$ cat src/rtl/cache_bank_arbiter_pkg.sv
// cache_bank_arbiter_pkg: shared widths and index helpers for the cache bank arbiter
package cache_bank_arbiter_pkg;
  localparam int DATA_WIDTH_DEF = 8;
  localparam int ADDR_WIDTH_DEF = 8;
  localparam int ARB_MAX_REQ = 8;
  function automatic int idx_w(input int n);
    return (n > 1) ? $clog2(n) : 1;
  endfunction
  localparam int ARB_IDX_W = idx_w(ARB_MAX_REQ);
  function automatic int wrap(input int i, input int n);
    return (i >= n) ? i - n : i;
  endfunction
endpackage

$ cat src/rtl/cache_bank_arbiter_rr_pick2.sv
// cache_bank_arbiter_rr_pick2: two-winner round-robin picker that skips same-address write hazards for port B
module cache_bank_arbiter_rr_pick2
  import cache_bank_arbiter_pkg::*;
#(
  parameter int N = 4,
  parameter int AW = 8,
  localparam int IW = idx_w(N)
) (
  input  logic [N-1:0]    req,
  input  logic [N-1:0]    we,
  input  logic [N*AW-1:0] addr,
  input  logic [IW-1:0]   ptr,
  output logic            va,
  output logic            vb,
  output logic [IW-1:0]   ia,
  output logic [IW-1:0]   ib
);
  logic [IW-1:0] ci;
  logic [AW-1:0] a_addr;
  logic          a_we;
  // scan from ptr; first hit takes port A, next non-conflicting hit takes port B
  always_comb begin
    va = 1'b0;
    vb = 1'b0;
    ia = '0;
    ib = '0;
    ci = '0;
    a_addr = '0;
    a_we = 1'b0;
    for (int k = 0; k < N; k++) begin
      ci = IW'(wrap(int'(ptr) + k, N));
      if (req[ci] && !va) begin
        va = 1'b1;
        ia = ci;
        a_addr = addr[ci*AW +: AW];
        a_we = we[ci];
      end else if (req[ci] && !vb && !(addr[ci*AW +: AW] == a_addr && (we[ci] || a_we))) begin
        vb = 1'b1;
        ib = ci;
      end
    end
  end
endmodule

$ cat src/rtl/cache_bank_arbiter.sv
// cache_bank_arbiter: round-robin sharing of one dual-port cache bank among NUM_REQ requesters
module cache_bank_arbiter
  import cache_bank_arbiter_pkg::*;
#(
  parameter int NUM_REQ = 4,
  parameter int DATA_WIDTH = DATA_WIDTH_DEF,
  parameter int ADDR_WIDTH = ADDR_WIDTH_DEF
) (
  input  logic                          clk,
  input  logic                          reset,
  input  logic [NUM_REQ-1:0]            req,
  input  logic [NUM_REQ-1:0]            req_we,
  input  logic [NUM_REQ*ADDR_WIDTH-1:0] req_addr,
  input  logic [NUM_REQ*DATA_WIDTH-1:0] req_wdata,
  output logic [NUM_REQ-1:0]            ack,
  output logic [NUM_REQ-1:0]            rvalid,
  output logic [NUM_REQ*DATA_WIDTH-1:0] rdata,
  output logic [ADDR_WIDTH-1:0]         cacheAddressIn_A,
  output logic [ADDR_WIDTH-1:0]         cacheAddressIn_B,
  output logic [DATA_WIDTH-1:0]         cacheDataIn_A,
  output logic [DATA_WIDTH-1:0]         cacheDataIn_B,
  output logic                          memWrite_A,
  output logic                          memWrite_B,
  input  logic [DATA_WIDTH-1:0]         cacheDataOut_A,
  input  logic [DATA_WIDTH-1:0]         cacheDataOut_B
);
  localparam int IW = idx_w(NUM_REQ);
  logic [IW-1:0]      rr_ptr, ia, ib, last;
  logic               va, vb;
  logic [NUM_REQ-1:0] grant, resp;
  logic [1:0]         tv_a, tv_b;
  logic [IW-1:0]      ti_a [2];
  logic [IW-1:0]      ti_b [2];

  cache_bank_arbiter_rr_pick2 #(.N(NUM_REQ), .AW(ADDR_WIDTH)) u_pick (
    .req(req & ~ack),
    .we(req_we),
    .addr(req_addr),
    .ptr(rr_ptr),
    .va(va),
    .vb(vb),
    .ia(ia),
    .ib(ib)
  );

  // one-hot grants, last granted index and reads completing this cycle
  always_comb begin
    grant = (va ? NUM_REQ'(1) << ia : '0) | (vb ? NUM_REQ'(1) << ib : '0);
    last = vb ? ib : ia;
    resp = (tv_a[1] ? NUM_REQ'(1) << ti_a[1] : '0) | (tv_b[1] ? NUM_REQ'(1) << ti_b[1] : '0);
  end

  // port registers, acks, round-robin pointer, read tag valids and returned data
  always_ff @(posedge clk) begin
    if (!reset) begin
      ack <= '0;
      rvalid <= '0;
      rdata <= '0;
      cacheAddressIn_A <= '0;
      cacheAddressIn_B <= '0;
      cacheDataIn_A <= '0;
      cacheDataIn_B <= '0;
      memWrite_A <= 1'b0;
      memWrite_B <= 1'b0;
      rr_ptr <= '0;
      tv_a <= '0;
      tv_b <= '0;
    end else begin
      ack <= grant;
      rvalid <= resp;
      memWrite_A <= va && req_we[ia];
      memWrite_B <= vb && req_we[ib];
      if (va) begin
        cacheAddressIn_A <= req_addr[ia*ADDR_WIDTH +: ADDR_WIDTH];
        cacheDataIn_A <= req_wdata[ia*DATA_WIDTH +: DATA_WIDTH];
      end
      if (vb) begin
        cacheAddressIn_B <= req_addr[ib*ADDR_WIDTH +: ADDR_WIDTH];
        cacheDataIn_B <= req_wdata[ib*DATA_WIDTH +: DATA_WIDTH];
      end
      if (va || vb) rr_ptr <= (int'(last) == NUM_REQ - 1) ? '0 : last + 1'b1;
      tv_a <= {tv_a[0], va && !req_we[ia]};
      tv_b <= {tv_b[0], vb && !req_we[ib]};
      for (int i = 0; i < NUM_REQ; i++)
        if (resp[i]) rdata[i*DATA_WIDTH +: DATA_WIDTH] <= (tv_a[1] && ti_a[1] == IW'(i)) ? cacheDataOut_A : cacheDataOut_B;
    end
  end

  // tag indices ride alongside the valids and need no reset
  always_ff @(posedge clk) begin
    ti_a[0] <= ia;
    ti_a[1] <= ti_a[0];
    ti_b[0] <= ib;
    ti_b[1] <= ti_b[0];
  end
endmodule

$ cat config.mk
export PLATFORM = asap7
export DESIGN_NAME = cache_bank_arbiter
export DESIGN_NICKNAME = d
export VERILOG_FILES = /design/src/rtl/cache_bank_arbiter_pkg.sv /design/src/rtl/cache_bank_arbiter_rr_pick2.sv /design/src/rtl/cache_bank_arbiter.sv
export SDC_FILE = /design/constraint.sdc
export NUM_CORES = 1
export LEC_CHECK = 0
export CAP_MARGIN = 5
export CORE_ASPECT_RATIO = 0.6
export CORE_UTILIZATION = 60
export CORNER = WC
export CTS_BUF_LIST = BUFx8_ASAP7_75t_R
export DETAILED_ROUTE_END_ITERATION = 16
export DONT_BUFFER_PORTS = 1
export GPL_TIMING_DRIVEN = 0
export PLACE_DENSITY = 0.8
export SLEW_MARGIN = 20
export SYNTH_ARGS = -nofsm -noshare
export SYNTH_HDL_FRONTEND = slang
export SYNTH_SLANG_ARGS = --single-unit
$ cat constraint.sdc
# times in ps, capacitances in fF
create_clock -name clk -period 1040 [get_ports clk]
set_clock_uncertainty 15 [all_clocks]
set_input_delay 104 -clock clk [delete_from_list [all_inputs] [get_ports clk]]
set_output_delay 104 -clock clk [all_outputs]
set_load 10 [all_outputs]
$ cat asap7_excerpts/config.mk
# From asap7/config.mk (excerpt)
# The design's config.mk overrides what is set with ?=.
export DONT_USE_CELLS          = *x1p*_ASAP7* *xp*_ASAP7*
export DONT_USE_CELLS          += SDF* ICG*
export IO_PLACER_H             ?= M4
export IO_PLACER_V             ?= M5
export PLACE_DENSITY ?= 0.60
export MIN_ROUTING_LAYER       ?= M2
export MIN_CLK_ROUTING_LAYER   ?= M4
export MAX_ROUTING_LAYER       ?= M7
$ cat asap7_excerpts/tech.lef
# From asap7/lef/asap7_tech_1x_201209.lef (excerpt)
LAYER M1
  TYPE ROUTING ;
  DIRECTION VERTICAL ;
  PITCH 0.036 ;
  WIDTH 0.018 ;
END M1
LAYER M2
  TYPE ROUTING ;
  DIRECTION HORIZONTAL ;
  WIDTH 0.018 ;
  PITCH 0.045 0.036 ;
END M2
LAYER M3
  TYPE ROUTING ;
  DIRECTION VERTICAL ;
  PITCH 0.036 ;
  WIDTH 0.018 ;
END M3
LAYER M4
  TYPE ROUTING ;
  DIRECTION HORIZONTAL ;
  PITCH 0.048 ;
  WIDTH 0.024 ;
END M4
LAYER M5
  TYPE ROUTING ;
  DIRECTION VERTICAL ;
  PITCH 0.048 ;
  WIDTH 0.024 ;
END M5
LAYER M6
  TYPE ROUTING ;
  DIRECTION HORIZONTAL ;
  PITCH 0.064 ;
  WIDTH 0.032 ;
END M6
LAYER M7
  TYPE ROUTING ;
  DIRECTION VERTICAL ;
  PITCH 0.064 ;
  WIDTH 0.032 ;
  TYPE ROUTING ;
  DIRECTION VERTICAL ;
END M7
# From asap7/lef/asap7sc7p5t_28_R_1x_220121a.lef (excerpt)
SITE asap7sc7p5t
  CLASS CORE ;
  SIZE 0.054 BY 0.270 ;
END asap7sc7p5t
$ cat asap7_excerpts/setRC.tcl
# From asap7/setRC.tcl (excerpt)
# Resistance in kohm and capacitance in fF, per um of wire. Final timing uses extracted values instead.
set_layer_rc -layer M2 -resistance 4.62311E-02 -capacitance 1.84542E-01
set_layer_rc -layer M3 -resistance 3.63251E-02 -capacitance 1.53955E-01
set_layer_rc -layer M4 -resistance 2.03083E-02 -capacitance 1.89434E-01
set_layer_rc -layer M5 -resistance 1.93005E-02 -capacitance 1.71593E-01
set_layer_rc -layer M6 -resistance 1.18619E-02 -capacitance 1.76146E-01
set_layer_rc -layer M7 -resistance 1.25311E-02 -capacitance 1.47030E-01
set_wire_rc -signal -resistance 3.23151E-02 -capacitance 1.73323E-01
set_wire_rc -clock -resistance 5.13971E-02 -capacitance 1.44549E-01
$ cat asap7_excerpts/cells.lib
/* An excerpt, not the whole library; the values are those that the flow read. Cells: for some kinds
   of gate, the type with the most total area after synthesis of run 1. Some cells of the worst
   setup path after layout of run 1 are included. Delay tables are given for some arcs of that path.
   The other tables are samples, cut to their first index points. All files have the units and
   conditions of the first. Other cells, attributes and tables are omitted. */
/* asap7/lib/NLDM/asap7sc7p5t_AO_RVT_SS_nldm_211120.lib.gz */
library (asap7sc7p5t_AO_RVT_SS_nldm_211120) {
  delay_model : table_lookup;
  capacitive_load_unit (1,ff);
  leakage_power_unit : "1pW";
  time_unit : "1ps";
  voltage_unit : "1V";
  nom_temperature : 100;
  nom_voltage : 0.63;
  operating_conditions (PVT_0P63V_100C) {
    process : 1;
    temperature : 100;
    voltage : 0.63;
  }
  cell (AO21x1_ASAP7_75t_R) {
    area : 0.08748;
    leakage_power () {
      value : 1595.57;
    }
    pin (Y) {
      direction : output;
      function : "(A1 * A2) + (B)";
    }
    pin (A1) {
      direction : input;
      capacitance : 0.514506;
    }
    pin (A2) {
      direction : input;
      capacitance : 0.528252;
    }
    pin (B) {
      direction : input;
      capacitance : 0.529141;
    }
  }
}
/* asap7/lib/NLDM/asap7sc7p5t_INVBUF_RVT_SS_nldm_220122.lib.gz */
library (asap7sc7p5t_INVBUF_RVT_SS_nldm_211120) {
  lu_table_template (delay_template_7x7_x1) {
    variable_1 : input_net_transition;
    variable_2 : total_output_net_capacitance;
  }
  cell (BUFx2_ASAP7_75t_R) {
    area : 0.0729;
    leakage_power () {
      value : 1885.9;
    }
    pin (Y) {
      direction : output;
      function : "A";
      timing () {
        related_pin : "A";
        timing_sense : positive_unate;
        timing_type : combinational;
        cell_rise (delay_template_7x7_x1) {
          index_1 ("5, 10, 20, 40, 80, 160, 320");
          index_2 ("1.44, 2.88, 5.76, 11.52, 23.04, 46.08, 92.16");
          values ( \
            "24.4071, 29.7048, 39.3654, 58.0474, 95.0163, 168.819, 316.285", \
            "26.3042, 31.6256, 41.1868, 59.9505, 96.839, 170.67, 318.201", \
            "29.897, 35.1704, 44.8399, 63.53, 100.531, 174.337, 321.807", \
            "36.702, 41.9959, 51.6744, 70.2806, 107.291, 181.112, 328.579", \
            "46.8935, 52.3365, 62.1418, 80.8792, 117.768, 191.583, 339.081", \
            "60.9308, 66.7068, 76.5867, 95.437, 132.318, 205.994, 353.48", \
            "79.8397, 86.3696, 96.8407, 115.442, 152.355, 226.391, 373.977" \
          );
        }
      }
    }
    pin (A) {
      direction : input;
      capacitance : 0.5065;
    }
  }
  cell (INVx1_ASAP7_75t_R) {
    area : 0.04374;
    pin (Y) {
      direction : output;
      function : "!A";
      timing () {
        related_pin : "A";
        timing_sense : negative_unate;
        timing_type : combinational;
        cell_fall (delay_template_7x7_x1) {
          index_1 ("5, 10, 20, 40, 80, 160, 320");
          index_2 ("0.72, 1.44, 2.88, 5.76, 11.52, 23.04, 46.08");
          values ( \
            "8.10077, 11.6397, 18.61, 32.5206, 60.4052, 116.053, 227.272", \
            "10.0385, 13.475, 20.5114, 34.4091, 62.2385, 117.783, 229.035", \
            "13.3213, 17.2632, 24.2587, 38.2193, 66.037, 121.527, 232.688", \
            "17.9629, 23.5335, 31.9242, 45.8725, 73.6283, 129.002, 240.03", \
            "24.2246, 32.2549, 44.0278, 61.344, 89.3587, 144.255, 254.776", \
            "32.7812, 43.8698, 60.0924, 84.6722, 119.795, 176.055, 286.655", \
            "43.8774, 59.4999, 82.2933, 116.631, 166.354, 236.966, 349.355" \
          );
        }
      }
    }
    pin (A) {
      direction : input;
      capacitance : 0.578766;
    }
  }
}
/* asap7/lib/NLDM/asap7sc7p5t_OA_RVT_SS_nldm_211120.lib.gz */
library (asap7sc7p5t_OA_RVT_SS_nldm_211120) {
  cell (OA211x2_ASAP7_75t_R) {
    area : 0.11664;
    leakage_power () {
      value : 2244.72;
    }
    pin (Y) {
      direction : output;
      function : "(A1 * B * C) + (A2 * B * C)";
    }
    pin (A1) {
      direction : input;
      capacitance : 0.452518;
    }
    pin (A2) {
      direction : input;
      capacitance : 0.481403;
    }
    pin (B) {
      direction : input;
      capacitance : 0.364942;
    }
    pin (C) {
      direction : input;
      capacitance : 0.375156;
    }
  }
}
/* asap7/lib/NLDM/asap7sc7p5t_SEQ_RVT_SS_nldm_220123.lib */
library (asap7sc7p5t_SEQ_RVT_SS_nldm_220123) {
  power_lut_template (passive_power_template_7x1) {
    variable_1 : input_transition_time;
  }
  cell (DFFHQNx1_ASAP7_75t_R) {
    area : 0.2916;
    leakage_power () {
      value : 3148.24;
    }
    pin (QN) {
      direction : output;
      function : "IQN";
    }
    pin (CLK) {
      direction : input;
      capacitance : 0.446638;
      internal_power () {
        when : "(!D * !QN)";
        fall_power (passive_power_template_7x1) {
          index_1 ("5, 10, 20");
          values ( \
            "0.451302, 0.449199, 0.445102" \
          );
        }
      }
    }
    pin (D) {
      direction : input;
      capacitance : 0.524726;
    }
    ff (IQN,IQNN) {
      clocked_on : "CLK";
      next_state : "!D";
    }
  }
}
/* asap7/lib/NLDM/asap7sc7p5t_SIMPLE_RVT_SS_nldm_211120.lib.gz */
library (asap7sc7p5t_SIMPLE_RVT_SS_nldm_211120) {
  cell (NAND2x1_ASAP7_75t_R) {
    area : 0.08748;
    leakage_power () {
      value : 1019.9;
    }
    pin (Y) {
      direction : output;
      function : "(!A) + (!B)";
    }
    pin (A) {
      direction : input;
      capacitance : 0.924899;
    }
    pin (B) {
      direction : input;
      capacitance : 0.924444;
    }
  }
}
## After elaboration in Yosys (flattened, before gate mapping)

Memories as Yosys holds them, arrays and structs flattened.
Index checks and enable logic that the tools add are counted.

- Bits in registers: 80
- Latch bits: 0
- RAM bits: 8
- Memory bits (read-only): 0
- Bits of input ports: 90
- Output and inout port bits: 74
- Word-level logic and storage cells: 162
- Memories: 2

- Add/sub/neg operators: 8
- Multiply operators: 0
- Div/mod/pow operators: 0
- Magnitude comparators: 10
- Equality and inequality tests: 7
- Shift operators: 12
- Muxes and demuxes: 64
- Bitwise logic cells: 4
- Reduce and logical (&&, ||, !) cells: 40

Memories:

| memory | words | bits a word | read ports | clocked after Yosys merged registers in | write ports | line | source |
|---|---|---|---|---|---|---|---|
| ti_a | 2 | 2 | 2 | 0 | 2 | cache_bank_arbiter.sv:32 | `logic [IW-1:0] ti_a [2];` |
| ti_b | 2 | 2 | 2 | 0 | 2 | cache_bank_arbiter.sv:33 | `logic [IW-1:0] ti_b [2];` |

Operators by type and width:

| kind | count |
|---|---|
| $shiftx 32x6->8 | 8 |
| $mux 8 | 7 |
| $mux 2 | 18 |
| $mux 1 | 25 |
| $eq 8x8->1 | 3 |
| $logic_and 1x1->1 | 22 |
| $bmux 1 s2 | 10 |
| $lt 2x3->1 const B | 6 |
| $mux 4 | 4 |
| $shl 1x2->4 const A | 4 |
| $logic_not 1->1 | 12 |
| $ge 3x3->1 const B | 3 |
| $logic_not 8->1 | 1 |
| $or 4x4->4 | 2 |
| $sub 2x1->2 const B | 4 |
| $add 2x2->3 const B | 2 |
| $and 4x4->4 | 1 |
| $eq 2x1->1 const B | 2 |
| $eq 2x2->1 const B | 2 |
| $logic_or 1x1->1 | 4 |
| $not 4->4 | 1 |
| $add 2x1->3 const B | 1 |
| $ge 2x3->1 const B | 1 |
| $add 2x1->2 const B | 1 |
| $logic_not 2->1 | 1 |

## Logic depth before layout (Yosys ltp)

Gate-level depths: netlist of run 1.

- Depth in word-level cells: 28
- Gate-level depth with buffers: 16
- Depth with buffers taken out: 12

## Modules after synthesis

Synthesis of run 1 repeated with hierarchy kept, for this count alone.

- Cell total of the unflattened synthesis: 1006
- Area total of the unflattened synthesis: 111.814 µm²

By module, submodules not included:

| module | times used | cells each | area an instance (µm²) | sequential area each (µm²) |
|---|---|---|---|---|
| cache_bank_arbiter | 1 | 634 | 73.891 | 25.661 |
| cache_bank_arbiter_rr_pick2 | 1 | 372 | 37.923 | 0.000 |

## Worst setup path before layout of run 1

No wires, ideal clock.

- Path type: register to register
- Start point: register rr_ptr[1]
- End point: register ack[2]
- Setup time: 28.1 ps
- Arrival time: 758.9 ps
- Data required time: 996.9 ps
- Path slack: 238.0 ps
- Cell stages (with the launch flop): 14
- Buffers on the path: 3
- Period minus slack after synthesis: 802.0 ps
- Cells stage by stage: DFFHQNx1 INVx1 BUFx2 BUFx2 AO21x1 AO32x1 OR4x1 OR4x1 AND2x2 OR5x1 NAND3x2 BUFx2 AO21x1 AND2x2

- Cells in the longest elaborated chain, start to end: 27
- Elaborated cells between the ends (all ways): 101
- Those cells by class: 7 x add/sub; 4 x order compare; 3 x eq/ne; 6 x shift; 52 x mux; 1 x bitwise; 28 x reduce/logical

Ends and longest elaborated chain:

| element | line | source |
|---|---|---|
| start, declared | cache_bank_arbiter.sv:28 | `logic [IW-1:0] rr_ptr, ia, ib, last;` |
| start signal, assigned | cache_bank_arbiter.sv:81 | `if (va \|\| vb) rr_ptr <= (int'(last) == NUM_REQ - 1) ? '0 : last + 1'b1;` |
| $ge 2x3->1 or $sub 2x1->2 (tied branches) | cache_bank_arbiter_pkg.sv:11 | `return (i >= n) ? i - n : i;` |
| $mux 2 | cache_bank_arbiter_pkg.sv:11 |  |
| $shiftx 32x6->8 or $bmux 1 s2 (tied branches) | cache_bank_arbiter_rr_pick2.sv:35, cache_bank_arbiter_rr_pick2.sv:37, cache_bank_arbiter_rr_pick2.sv:36 |  |
| $logic_not 8->1 or $mux 1 (tied branches) | cache_bank_arbiter_rr_pick2.sv:37, cache_bank_arbiter_rr_pick2.sv:36 |  |
| $logic_and 1x1->1 | cache_bank_arbiter_rr_pick2.sv:37 | `end else if (req[ci] && !vb && !(addr[ci*AW +: AW] == a_addr && (we[ci] \|\| a_we))) begin` |
| $logic_not 1->1 | cache_bank_arbiter_rr_pick2.sv:37 |  |
| $logic_and 1x1->1 | cache_bank_arbiter_rr_pick2.sv:37 |  |
| $mux 1 | cache_bank_arbiter_rr_pick2.sv:37 |  |
| [... 10 more ...] | -- |  |
| $mux 1 | cache_bank_arbiter_rr_pick2.sv:32 | `if (req[ci] && !va) begin` |
| $logic_not 1->1 | cache_bank_arbiter_rr_pick2.sv:37 |  |
| $logic_and 1x1->1 (2 in a row) | cache_bank_arbiter_rr_pick2.sv:37 |  |
| $mux 2 | cache_bank_arbiter_rr_pick2.sv:37 |  |
| $mux 2 | cache_bank_arbiter_rr_pick2.sv:32 |  |
| $shl 1x2->4 | cache_bank_arbiter.sv:48 | `grant = (va ? NUM_REQ'(1) << ia : '0) \| (vb ? NUM_REQ'(1) << ib : '0);` |
| $mux 4 | cache_bank_arbiter.sv:48 |  |
| $or 4x4->4 (*) | cache_bank_arbiter.sv:48 |  |
| end signal, assigned | cache_bank_arbiter.sv:69 | `ack <= grant;` |
| end, declared | cache_bank_arbiter.sv:15 | `output logic [NUM_REQ-1:0] ack,` |

Every way passes the cells marked *; elsewhere a longest branch is shown, timed or not. The select of a mux whose other input is x is not followed.
A chain may end at the register's enable or synchronous reset.

## Worst setup path in the final report of run 1

- Start point: register rr_ptr[1]
- End point: register cacheDataIn_A[3]

- Cells in the longest elaborated chain, start to end: 15
- Elaborated cells between the ends (all ways): 38
- Those cells by class: 7 x add/sub; 4 x order compare; 1 x shift; 20 x mux; 6 x reduce/logical

Ends and longest elaborated chain:

| element | line | source |
|---|---|---|
| branches (longest 13 deep; another with $add 2x1->3) | -- |  |
| $mux 2 (*) | cache_bank_arbiter_rr_pick2.sv:32 |  |
| named net ia[1] | cache_bank_arbiter.sv:28 |  |
| $shiftx 32x6->8 (*) | cache_bank_arbiter.sv:75 | `cacheDataIn_A <= req_wdata[ia*DATA_WIDTH +: DATA_WIDTH];` |
| end signal, assigned | cache_bank_arbiter.sv:75 |  |
| end, declared | cache_bank_arbiter.sv:20 | `output logic [DATA_WIDTH-1:0] cacheDataIn_A,` |

Mark *: on every way through the listed nets, which the timed path passes. The select of a mux whose other input is x is not followed.

## The excerpt's cells in the synthesized netlist of run 1

Instances and area:

| library cell | count | area (µm²) |
|---|---|---|
| DFFHQNx1 | 88 | 25.661 |
| OA211x2 | 120 | 13.997 |
| BUFx2 | 117 | 8.529 |
| AO21x1 | 87 | 7.611 |
| NAND2x1 | 79 | 6.911 |
| INVx1 | 119 | 5.205 |
| other types (37) | 435 | 53.057 |
| total | 1045 | 120.970 |

## Worst setup path after layout of run 1, arc by arc

Loads are pin plus wire capacitance. Wire resistance can move a delay away from a plain table lookup.

- Path type: register to register
- Clock arrival at the launching flip-flop: 77.9 ps

Arc by arc:

| library cell | timing arc | transitions | wire delay to the input (ps) | input transition (ps) | load capacitance (fF) | cell delay (ps) |
|---|---|---|---|---|---|---|
| DFFHQNx1 | CLK -> QN | rise -> fall | 0.0 | 25.2 | 3.91 | 104.1 |
| INVx1 | A -> Y | fall -> rise | 0.4 | 66.6 | 7.29 | 74.8 |
| BUFx2 | A -> Y | rise -> rise | 1.1 | 117.3 | 9.33 | 79.7 |
| BUFx2 | A -> Y | rise -> rise | 2.5 | 76.6 | 9.57 | 72.4 |
| BUFx2 | A -> Y | rise -> rise | 1.0 | 78.3 | 11.49 | 79.5 |
| AO21x1 | A1 -> Y | rise -> rise | 2.1 | 91.2 | 0.65 | 39.7 |
| AO21x1 | A2 -> Y | rise -> rise | 0.1 | 17.9 | 0.72 | 28.6 |
| AO21x1 | A2 -> Y | rise -> rise | 0.1 | 18.9 | 0.68 | 28.5 |
| BUFx2 | A -> Y | rise -> rise | 0.1 | 18.0 | 11.12 | 59.3 |
| INVx1 | A -> Y | rise -> fall | 3.9 | 90.4 | 4.87 | 58.4 |
| BUFx2 | A -> Y | fall -> fall | 0.8 | 70.8 | 8.03 | 66.1 |
| OR2x2 | B -> Y | fall -> fall | 2.6 | 51.8 | 0.52 | 44.6 |
| OA211x2 | B -> Y | fall -> fall | 0.0 | 13.9 | 0.80 | 52.8 |
| OR3x1 | B -> Y | fall -> fall | 0.1 | 21.0 | 0.43 | 43.6 |
| OA211x2 | B -> Y | fall -> fall | 0.0 | 16.5 | 0.66 | 53.1 |
| BUFx2 | A -> Y | fall -> fall | 0.1 | 20.9 | 0.70 | 30.9 |

- Arrival time: 1008.8 ps
- Data required time: 1099.4 ps
- Path slack: 90.6 ps

==> results of run 1 <==
==> kinds of logic after synthesis <==
group	after synthesis	synth area share, %
compound gates	375	39.7
xor+xnor	14	1.87
buf+inv	253	12.7
flops	88	21.2
simple gates	315	24.5
==> Yosys cell counts, drive strengths merged (4+ instances only) <==
cell type / n / share of area [%]
AOI21: 35 / 3.4
OR3: 30 / 2.2
OA221: 9 / 1.7
NAND2: 79 / 5.7
AOI211: 6 / 0.87
OA31: 6 / 1.1
NOR3: 5 / 0.66
BUF: 131 / 8.3
AND5: 4 / 0.39
AO221: 8 / 0.96
DFFHQN: 88 / 21
AND2: 56 / 4.0
OAI21: 4 / 0.39
OR4: 15 / 1.3
AO22: 18 / 2.0
INV: 122 / 4.5
AO32: 5 / 0.48
OA21: 29 / 2.4
AND4: 43 / 3.6
AO21: 87 / 6.3
AOI221: 9 / 1.5
AO211: 29 / 5.6
XOR2: 6 / 0.80
OA211: 120 / 12
NAND3: 8 / 1.2
XNOR2: 8 / 1.1
AND3: 16 / 1.2
OR2: 18 / 1.3
NOR2: 40 / 2.9
==> power groups by stage <==
stage	Sequential, mW	Combinational [mW]	Clock [mW]
after floorplan	0.139	0.568	0
after global placement	0.141	0.641	0
after detailed placement	0.141	0.645	0
after CTS	0.138	0.646	0.0534
after global routing	0.139	0.676	0.0559
final	0.138	0.661	0.0537
==> routing by layer <==
| metal | GRT usage (%) | share of wire [%] |
|---|---|---|
| M6 | 0.441 | 0.35 |
| M3 | 24.5 | 35 |
| M5 | 3.40 | 3.5 |
| M4 | 13.2 | 27 |
| M7 | 0 | 0 |
| M2 | 41.6 | 34 |
==> final cells by class <==
class / count / area, um^2 / area share (%)
Tap cell: 80 / 2.33 / 1.86
Clock inverter: 5 / 0.306 / 0.244
Clock buffer: 10 / 1.75 / 1.40
Multi-Input combinational cell: 704 / 79.9 / 63.7
Inverter: 122 / 5.39 / 4.30
Sequential cell: 88 / 25.7 / 20.5
Buffer: 131 / 10.0 / 7.99
==> how the worst max path moves through the flow <==
stage                     depth (start not counted)                       endpoint  slack (ps)              startpoint
after detailed placement                         13              ack[0]$_SDFF_PN0_         114  rr_ptr[1]$_SDFFE_PN0P_
after global placement                           14              ack[0]$_SDFF_PN0_         118  rr_ptr[1]$_SDFFE_PN0P_
after floorplan                                  13              ack[2]$_SDFF_PN0_         238  rr_ptr[1]$_SDFFE_PN0P_
final                                            15  cacheDataIn_A[3]$_SDFFE_PN0P_          91  rr_ptr[1]$_SDFFE_PN0P_
after CTS                                        13              ack[0]$_SDFF_PN0_         115  rr_ptr[1]$_SDFFE_PN0P_
after global routing                             14              ack[0]$_SDFF_PN0_          74  rr_ptr[1]$_SDFFE_PN0P_
==> flip-flops by register name, indices dropped and copies added, names as in the netlist, 4 cells and up <==
register and count:
ti_a 4, cacheDataIn_A 8, rvalid 4, rdata 32, ti_b 4, ack 4
cacheAddressIn_A 8, cacheAddressIn_B 8, cacheDataIn_B 8
==> through the flow <==
| stage | cell area [um^2] | util (%) |
|---|---|---|
| 2_1_floorplan | 121 | - |
| 3_3_place_gp | 123 | 62.6 |
| 3_5_place_dp | 123 | 62.6 |
| 4_1_cts | 125 | 63.6 |
| 5_1_grt | 125 | 63.6 |
| 6_report | 125 | 63.6 |
==> layout by cell type, fill, tap and decap left out, types with 16 or more instances in the layout <==
cell      count
INVx1       121
NAND2x1      79
BUFx2       117
OR3x1        30
OR2x2        18
AND4x1       43
DFFHQNx1     88
NOR2x1       40
AND3x1       16
AO21x1       87
AND2x2       56
AO211x2      29
AOI21x1      35
OA21x2       29
AO22x1       18
OA211x2     120
==> worst max-delay path: cells and delay by family, from the launching register on <==
family                 cells  cell delay (ps)
AOI/OAI and AO/OA          5              203
buffers and inverters      8              521
and+or+nand+nor            2               88
DFF                        1              104
==> results.tsv, run 1 <==
metric	value	unit
Fin. Hold Viols	0	
final setup vio count	0	
Worst Hold Launch	req_wdata[2]	
clock transition at the registers of the reported paths	25	ps
starting density of the core	61.4	%
clk buf depth	2	
pre-CTS setup slack	114	ps
Die Ht	13.0	um
vias in the first global route	9126	
final worst slack	90.6	ps
row count	40	
R2R cell count	15	
setup tns final	0	ps
global-route wire length before repair	5360	um
hold slack final	22.7	ps
ANT nets after route	0	
largest net degree at the start of global routing	14	
Net Switching	0.421	mW
vias per inst	9.40	
Worst R2R Setup Slack	91	ps
cell count after synthesis	1045	
hold path endpoint	cacheDataIn_B[2]$_SDFFE_PN0P_	
synthesized flop and latch total	88	
Layout Cells excl Fill	1140	
drt total wl	3700	um
GR Util All Layers	16.7	%
CTS root buffer	BUFx8	
H-tree depth	3	
worst r2r dst	cacheDataIn_A[3]$_SDFFE_PN0P_	
WL per Instance	3.25	um
Post-CTS Setup Inserts	0	
main flop type after synthesis	DFFHQNx1	
IO Count	164	
fill cell count	1089	
ys async rst share	0	%
Slew @ Worst Pin	191	ps
Hold WC Path Type	in -> reg	
Remaining DRCs	0	
dpl hpwl	2980	um
Netlist cell types	43	
vias	10720	
M4 wire length	1020	um
TritonRoute pass-1 iters	4	
Slew HR	40.4	%
CP most frequent cell	BUFx2	
worst skew pair latency	79	ps
Sequential Power Share	16.2	%
crit path cell chain	INVx1, BUFx2, BUFx2, BUFx2, AO21x1, AO21x1, AO21x1, BUFx2, INVx1, BUFx2, OR2x2, OA211x2, OR3x1, OA211x2, BUFx2	
layout cell share with drive strength beyond 1	40.9	%
Highest Clock Rate	1050	MHz
M3 WL	1290	um
pwr/cell area	6800	mW/mm^2
CP Data Required Time	1099	ps
Tot Pwr	0.852	mW
Area growth syn-to-layout	3.63	%
Critical Path AT	1009	ps
initial DRC count	386	
CTS Buf Count	9	
global route overflow	0	
GPL Wtd Cong	0.649	
Post-CTS Hold Fix Bufs	0	
Switching Share	49.4	%
cell area after synthesis	121	um^2
M2 wire length	1250	um
Leak Pwr	1440	nW
CTS tree	built	
sequential area share after synthesis	21.2	%
result of the run	complete, no violations	
die area	264	um^2
Net Count, Synth	1135	
Worst Path Max Fanout	10	
# nets final	1146	
Inst Count DP	1125	
Clk network pwr share	6.3	%
PortBufs	0	
Worst VDD drop	2.42	mV
kind of critical path	reg -> reg	
Critical Path Max Stage Delay	104	ps
critical path launch point type	flip-flop	
slowest CP cell	DFFHQNx1	
max-slew violation count	0	
clock sink count	88	
period utilization	91.3	%
Warnings, synthesis	1	
Final Critical Period	949	ps
core area	197	um^2
hold path depth	2	
combinational power share	77.5	%
Die W	20.3	um
Avg Inst Size Synth	0.116	um^2
# resized after CTS	0	
unrepaired setup endpoints after global routing	no	
CP Capture Type	flip-flop	
worst r2r src	rr_ptr[1]$_SDFFE_PN0P_	
max_cap viols	0	
Pint	0.430	mW
Ant. Diodes	0	
(Power assumes the default switching activity.)
==> run 2, diff against run 1 <==
--- a/config.mk
+++ b/config.mk
@@ -6,14 +6,16 @@
 export NUM_CORES = 1
 export LEC_CHECK = 0
 export CAP_MARGIN = 5
+export CELL_PAD_IN_SITES_DETAIL_PLACEMENT = 0
+export CELL_PAD_IN_SITES_GLOBAL_PLACEMENT = 2
 export CORE_ASPECT_RATIO = 0.6
-export CORE_UTILIZATION = 60
+export CORE_UTILIZATION = 37
 export CORNER = WC
 export CTS_BUF_LIST = BUFx8_ASAP7_75t_R
 export DETAILED_ROUTE_END_ITERATION = 16
 export DONT_BUFFER_PORTS = 1
 export GPL_TIMING_DRIVEN = 0
-export PLACE_DENSITY = 0.8
+export PLACE_DENSITY = 0.82
 export SLEW_MARGIN = 20
 export SYNTH_ARGS = -nofsm -noshare
 export SYNTH_HDL_FRONTEND = slang
==> constraint.sdc (replaced) <==
# times in ps, capacitances in fF
create_clock -name clk -period 819 [get_ports clk]
set_clock_uncertainty 15 [all_clocks]
set_input_delay 81.9 -clock clk [delete_from_list [all_inputs] [get_ports clk]]
set_output_delay 81.9 -clock clk [all_outputs]
set_load 10 [all_outputs]
==> run 2 against run 1 <==
  * First-iteration DRC count decreased by 16%
  * Final cell count up 5.7%
  * Critical path depth unchanged
  * Register-to-register slack lost 120 ps
  * The run now ends with setup timing unresolved
  * Maximum frequency up 12%
  * Via count rose by 3.7%
  * Global-route usage is 4.2 points lower
  * Setup slack worse by 120 ps
  * Clock-buffer cell count down 1
  * Clock power increased by 36%
  * Sequential power is 27% higher
==> results.tsv, run 2 (same netlist as run 1, synthesis figures left out) <==
metric	value	unit	change
worst skew pair latency	80	ps	about the same
GPL Wtd Cong	0.658		+1.4%
vias per inst	9.22		-1.9%
WL per Instance	3.61	um	+11%
kind of critical path	reg -> reg		
layout cell share with drive strength beyond 1	44.3	%	+3.4 points
Critical Path AT	896	ps	-113 ps
result of the run	finished, violations left		
Fin. Hold Viols	0		unchanged
Die W	25.3	um	+25%
Area growth syn-to-layout	9.04	%	
CTS root buffer	BUFx8		
commonest non-fill, non-tap cell in the layout	BUFx2		
die area	406	um^2	+53%
Worst VDD drop	2.28	mV	-5.9%
vias	11112		+3.7%
GR Util All Layers	12.5	%	-4.2 points
final setup vio count	34		+34
CTS tree	built		
slowest CP cell	OR5x1		
Ant. Diodes	0		unchanged
ANT nets after route	0		unchanged
Hold WC Path Type	in -> reg		
period utilization	104	%	+12 points
Final Critical Period	849	ps	-101 ps
TritonRoute pass-1 iters	4		unchanged
critical path launch point type	flip-flop		
area of the multi-input gates	80.6	um^2	+0.88%
fill cell count	1678		+54%
Highest Clock Rate	1180	MHz	+12%
post-layout util	41.2	%	-22 points
max reg flops	32		unchanged
unrepaired setup endpoints after global routing	yes		
commonest non-fill, non-tap cells in the layout	126 x BUFx2, 120 x OA211x2, 117 x INVx1		
crit path cell chain	BUFx6f, BUFx6f, AND3x1, AO211x2, AND2x4, BUFx6f, OA31x2, AO32x1, OR4x1, NOR2x1, OR5x1, NAND3x2, BUFx4f, AO21x1, OA221x2		
Slew HR	42.1	%	+1.7 points
Die Ht	16.0	um	+23%
CP most frequent cell	BUFx6f		
Tot Pwr	1.17	mW	+37%
clock transition at the registers of the reported paths	27	ps	about the same
CP Capture Type	flip-flop		
Worst Path Max Fanout	10		unchanged
row count	51		+28%
Placed Area	124	um^2	+0.52%
failing checks	setup timing		
PortBufs	0		unchanged
vias in the first global route	9037		-0.98%
H-tree depth	3		unchanged
global-route wire length before repair	6080	um	+13%
Final Cell Area	132	um^2	+5.2%
CTS Buf Count	9		unchanged
starting density of the core	37.7	%	-24 points
clk buf depth	2		unchanged
global route overflow	0		unchanged
Remaining DRCs	0		unchanged
Critical Path Max Stage Delay	101	ps	-4 ps
FF+latch area	25.7	um^2	unchanged
initial DRC count	323		-16%
CP Data Required Time	866	ps	-233 ps
core area	320	um^2	+63%
dpl hpwl	3460	um	+16%
IO Count	164		unchanged
max_cap viols	0		unchanged
Reg with most FFs	rdata		
Slew @ Worst Pin	185	ps	-5.57 ps
clock sink count	88		unchanged
# nets final	1188		+3.7%
Leak Pwr	1550	nW	+7.8%
final worst slack	-29.8	ps	-120 ps
pwr/cell area	8850	mW/mm^2	+30%
max-slew violation count	0		unchanged
largest net degree at the start of global routing	17		+3
drt total wl	4350	um	+18%
run 2: cell count changes in the layout (fill, tap and decap cells not counted), moves of 4 or more:
cell / previous run / this run
BUFx6f: 1 / 16
BUFx2: 117 / 126
BUFx4f: 1 / 8
INVx1: 121 / 117
BUFx3: 11 / 21
run 2: final timing paths:
kind | from | end | slack, ps | depth (start not counted)
min | req_wdata[13] | cacheDataIn_B[5]$_SDFFE_PN0P_ | 17 | 3
max | rr_ptr[0]$_SDFFE_PN0P_ | cacheAddressIn_B[6]$_SDFFE_PN0P_ | -30 | 15
max reg2reg | rr_ptr[0]$_SDFFE_PN0P_ | cacheAddressIn_B[6]$_SDFFE_PN0P_ | -30 | 15
min reg2reg | ti_b[0][0]$_DFF_P_ | ti_b[0][2]$_DFF_P_ | 44 | 1
run 2: worst max-delay path, delay by kind of cell, from the launching register on:
| family | cells | cell delay, ps |
|---|---|---|
| buffers and inverters | 4 | 152 |
| flip-flops | 1 | 84 |
| AO/OA/AOI/OAI | 5 | 240 |
| AND/OR/NAND/NOR | 6 | 329 |
run 2: what timing repair did:
item	in CTS	in global routing
setup buffers	29	1
pin swaps	20	10
gates resized for setup	61	6
setup endpoints to repair	43	35
cloned	3	0
hold buffers	12	0
endpoints found under the hold margin	6	0
run 2: power by group:
group | total, mW | switching, mW | internal, mW
combinational | 0.919 | 0.517 | 0.400
sequential | 0.175 | 0.0153 | 0.159
clock | 0.0732 | 0.0399 | 0.0332
total | 1.17 | 0.573 | 0.593
run 2: through the flow:
step                TNS [ps]  cells  worst slack (ps)  hold WS (ps)
global placement       -4384   1147              -137          47.9
floorplan                  0   1045              17.0          47.6
global route           -1115   1205             -44.9          12.4
finish                  -608   1205             -29.8          17.3
detailed placement     -3957   1147              -126          48.0
CTS                     -412   1205             -24.7          13.9
run 2: metal layers:
layer	vias up	track usage, %	wire (um)
M1	3809	-	-
M2	6017	33.8	1840
M3	1146	17.5	1510
M4	140	7.88	831
M5	0	3.01	176
M6	0	0	0
M7	-	0	0
run 2: cell type report:
type                       count  share of cell area, %
tap                          102                   2.25
sequential                    88                   19.5
clock buffer                   9                   1.19
timing repair buffer          45                   2.87
multi-input combinational    704                   61.1
clock inverter                 7                  0.641
buffer                       128                   8.36
inverter                     122                   4.12
==> run 3, diff against run 2 <==
--- a/config.mk
+++ b/config.mk
@@ -5,17 +5,18 @@
 export SDC_FILE = /design/constraint.sdc
 export NUM_CORES = 1
 export LEC_CHECK = 0
+export ABC_AREA = 1
 export CAP_MARGIN = 5
 export CELL_PAD_IN_SITES_DETAIL_PLACEMENT = 0
 export CELL_PAD_IN_SITES_GLOBAL_PLACEMENT = 2
 export CORE_ASPECT_RATIO = 0.6
-export CORE_UTILIZATION = 37
+export CORE_UTILIZATION = 36
 export CORNER = WC
 export CTS_BUF_LIST = BUFx8_ASAP7_75t_R
 export DETAILED_ROUTE_END_ITERATION = 16
 export DONT_BUFFER_PORTS = 1
 export GPL_TIMING_DRIVEN = 0
-export PLACE_DENSITY = 0.82
+export PLACE_DENSITY = 0.81
 export SLEW_MARGIN = 20
 export SYNTH_ARGS = -nofsm -noshare
 export SYNTH_HDL_FRONTEND = slang
==> run 3 against run 2 <==
  * The flow now finishes without violations
  * First-iteration DRC count is 44% lower
  * Worst hold slack worse by 7.9 ps
  * Die area is 0.33% lower
  * Via count is 15% lower
  * Routed wire length is 15% lower
  * Non-clock buffer count is 66 lower
  * Maximum frequency is 3.7% higher
  * Largest cell class unchanged
  * Final area is 2.4% lower
==> results.tsv, run 3 <==
metric	value	unit	change
commonest non-fill, non-tap cells in the layout	164 x INVx1, 106 x AOI21x1, 104 x AO21x1		
row count	51		unchanged
cell with the most instances after synthesis	INVx1		
CTS tree	built		
cell count after synthesis	1044		-0.096%
vias in the first global route	8103		-10%
synthesized flop and latch total	88		unchanged
Final Cell Area	129	um^2	-2.4%
Die Ht	16.0	um	-0.16%
cell area after synthesis	117	um^2	-3.1%
unrepaired setup endpoints after global routing	yes		
Warnings, synthesis	1		unchanged
critical path launch point type	flip-flop		
period utilization	100	%	-3.7 points
vias per inst	7.82		-15%
clock transition at the registers of the reported paths	28	ps	+2 ps
result of the run	complete, no violations		
ANT nets after route	0		unchanged
CP most frequent cell	OAI21x1		
final worst slack	0.191	ps	+29.9 ps
Fin. Hold Viols	0		unchanged
PortBufs	0		unchanged
commonest non-fill, non-tap cell in the layout	INVx1		
max reg flops	32		unchanged
Avg Inst Size Synth	0.112	um^2	-3.0%
drt total wl	3690	um	-15%
largest net degree at the start of global routing	16		-1
Worst Path Buf+Inv	6		+2
H-tree depth	3		unchanged
Worst Path Max Fanout	10		unchanged
starting density of the core	36.6	%	-1.2 points
clock sink count	88		unchanged
slowest CP cell	DFFHQNx1		
final setup vio count	0		-100%
IO Count	164		unchanged
top post-synthesis cells by area	DFFHQNx1 22%, AOI21x1 11%, OAI21x1 9.4%		
die area	404	um^2	-0.33%
Placed Area	120	um^2	-3.0%
max-slew violation count	0		unchanged
Ant. Diodes	0		unchanged
Die W	25.3	um	-0.17%
Net Count, Synth	1134		-0.088%
Highest Clock Rate	1220	MHz	+3.7%
CTS Buf Count	9		unchanged
Synth top area share	21.9	%	+0.67 points
Final Critical Period	819	ps	-29.9 ps
Hold WC Path Type	in -> reg		
GPL Wtd Cong	0.607		-7.8%
CP Capture Type	flip-flop		
initial DRC count	181		-44%
ys async rst share	0	%	unchanged
CTS root buffer	BUFx8		
WL per Instance	3.06	um	-15%
core area	320	um^2	unchanged
Synth area leader	DFFHQNx1		
Slew @ Worst Pin	186	ps	+0.841 ps
GR Util All Layers	10.6	%	-1.9 points
crit path cell chain	BUFx6f, BUFx6f, BUFx12f, OAI21x1, AOI21x1, NOR2x2, NAND2x2, BUFx3, OAI21x1, XOR2x2, NAND2x1, NOR2x1, NAND2x1, OAI21x1, OAI21x1, NOR2x1, INVx2, OAI21x1, BUFx6f, AOI21x1, NOR2x1, AOI21x1		
global-route wire length before repair	5120	um	-16%
main flop type after synthesis	DFFHQNx1		
Critical Path AT	861	ps	-34 ps
Critical Path Max Stage Delay	82	ps	-19 ps
global route overflow	0		unchanged
CP delay by family, top	compound AO/OA/AOI/OAI gates		
Netlist cell types	36		-16%
Synth top cells by count	168 x INVx1, 106 x AOI21x1, 104 x AO21x1		
# nets final	1187		-0.084%
sequential area share after synthesis	21.9	%	+0.67 points
clk buf depth	2		unchanged
worst skew pair latency	81	ps	about the same
pre-CTS setup slack	-85.3	ps	+40.4 ps
CP Data Required Time	861	ps	-4 ps
dpl hpwl	3030	um	-12%
TritonRoute pass-1 iters	4		unchanged
vias	9415		-15%
Area growth syn-to-layout	9.83	%	
layout cell share with drive strength beyond 1	24.1	%	-20 points
kind of critical path	reg -> reg		
Reg with most FFs	rdata		
Remaining DRCs	0		unchanged
max_cap viols	0		unchanged
Slew HR	41.9	%	-0.26 points
fill cell count	1662		-0.95%
[run 3: changes by cell type in the layout (fill, tap and decap cells not counted), sizes merged, moves of 21 or more]
cell	previous run	this run
OR3	30	6
AOI21	35	106
INV	128	178
AND4	43	0
BUF	182	117
AO211	29	0
OAI21	4	95
NOR2	40	95
NAND3	8	46
OA211	120	0
OA21	29	50
[run 3: logic make-up after synthesis]
| group | Yosys count | synth area share [%] |
|---|---|---|
| xor gates and xnor gates | 26 | 3.57 |
| buffers and inverters | 239 | 11.9 |
| and+or+nand+nor | 298 | 26.0 |
| AOI/OAI and AO/OA | 393 | 36.6 |
| DFF | 88 | 21.9 |
[run 3: metal layers]
metal	routed length, um	global-route usage [%]	part of all wire (%)	vias to the layer above
M1	-	-	-	3515
M2	1660	28.5	45	5021
M3	1260	14.8	34	743
M4	575	6.37	16	134
M5	195	3.30	5.3	2
M6	1	0	0.027	0
M7	0	0	0	-
[run 3: worst paths after layout]
check | startpoint | endpoint | slack (ps) | cells after the start
min | req_we[0] | tv_b[0]$_SDFF_PN0_ | 9 | 3
max reg2reg | rr_ptr[0]$_SDFFE_PN0P_ | cacheAddressIn_B[5]$_SDFFE_PN0P_ | 0.2 | 22
max | rr_ptr[0]$_SDFFE_PN0P_ | cacheAddressIn_B[5]$_SDFFE_PN0P_ | 0.2 | 22
min reg2reg | ti_b[0][1]$_DFF_P_ | ti_b[0][3]$_DFF_P_ | 46 | 1
[run 3: tightest hold or removal path, stage by stage]
cell     delay (ps)
NAND2x1          12
AOI21x1          17
NOR3x1           14
[run 3: timing repair]
item                       CTS  global route
hold buffers                 2             0
pin swaps                    8            29
hold endpoints to repair     1             0
setup endpoints to repair   36            35
setup buffers               11            23
cloned                       2             4
gates resized for setup     38            33
[run 3: final cells by class]
class	count	area (um^2)	area share [%]
multi-input cells	718	78.1	60.6
well taps	102	2.97	2.31
inverters	173	7.89	6.12
plain buffers	66	7.81	6.07
clock buffers	10	1.75	1.36
clock inverters	6	0.729	0.566
flip-flops and latches	88	25.7	19.9
repair buffers	41	3.91	3.03
[run 3: through the flow]
step / cells / hold slack (ps) / setup TNS, ps / util, %
finish: 1204 / 9.41 / 0 / 40.2
detailed placement: 1146 / 48.8 / -1911 / 37.5
CTS: 1177 / 8.78 / -0.00594 / 39.1
global placement: 1146 / 49.6 / -1900 / 37.5
global route: 1204 / 6.23 / -448 / 40.2
floorplan: 1044 / 47.6 / 0 / -
Power of run 3 is left out: the tool's default activity adds up to more than one toggle a clock period on the data nets, which glitch-free logic cannot reach.
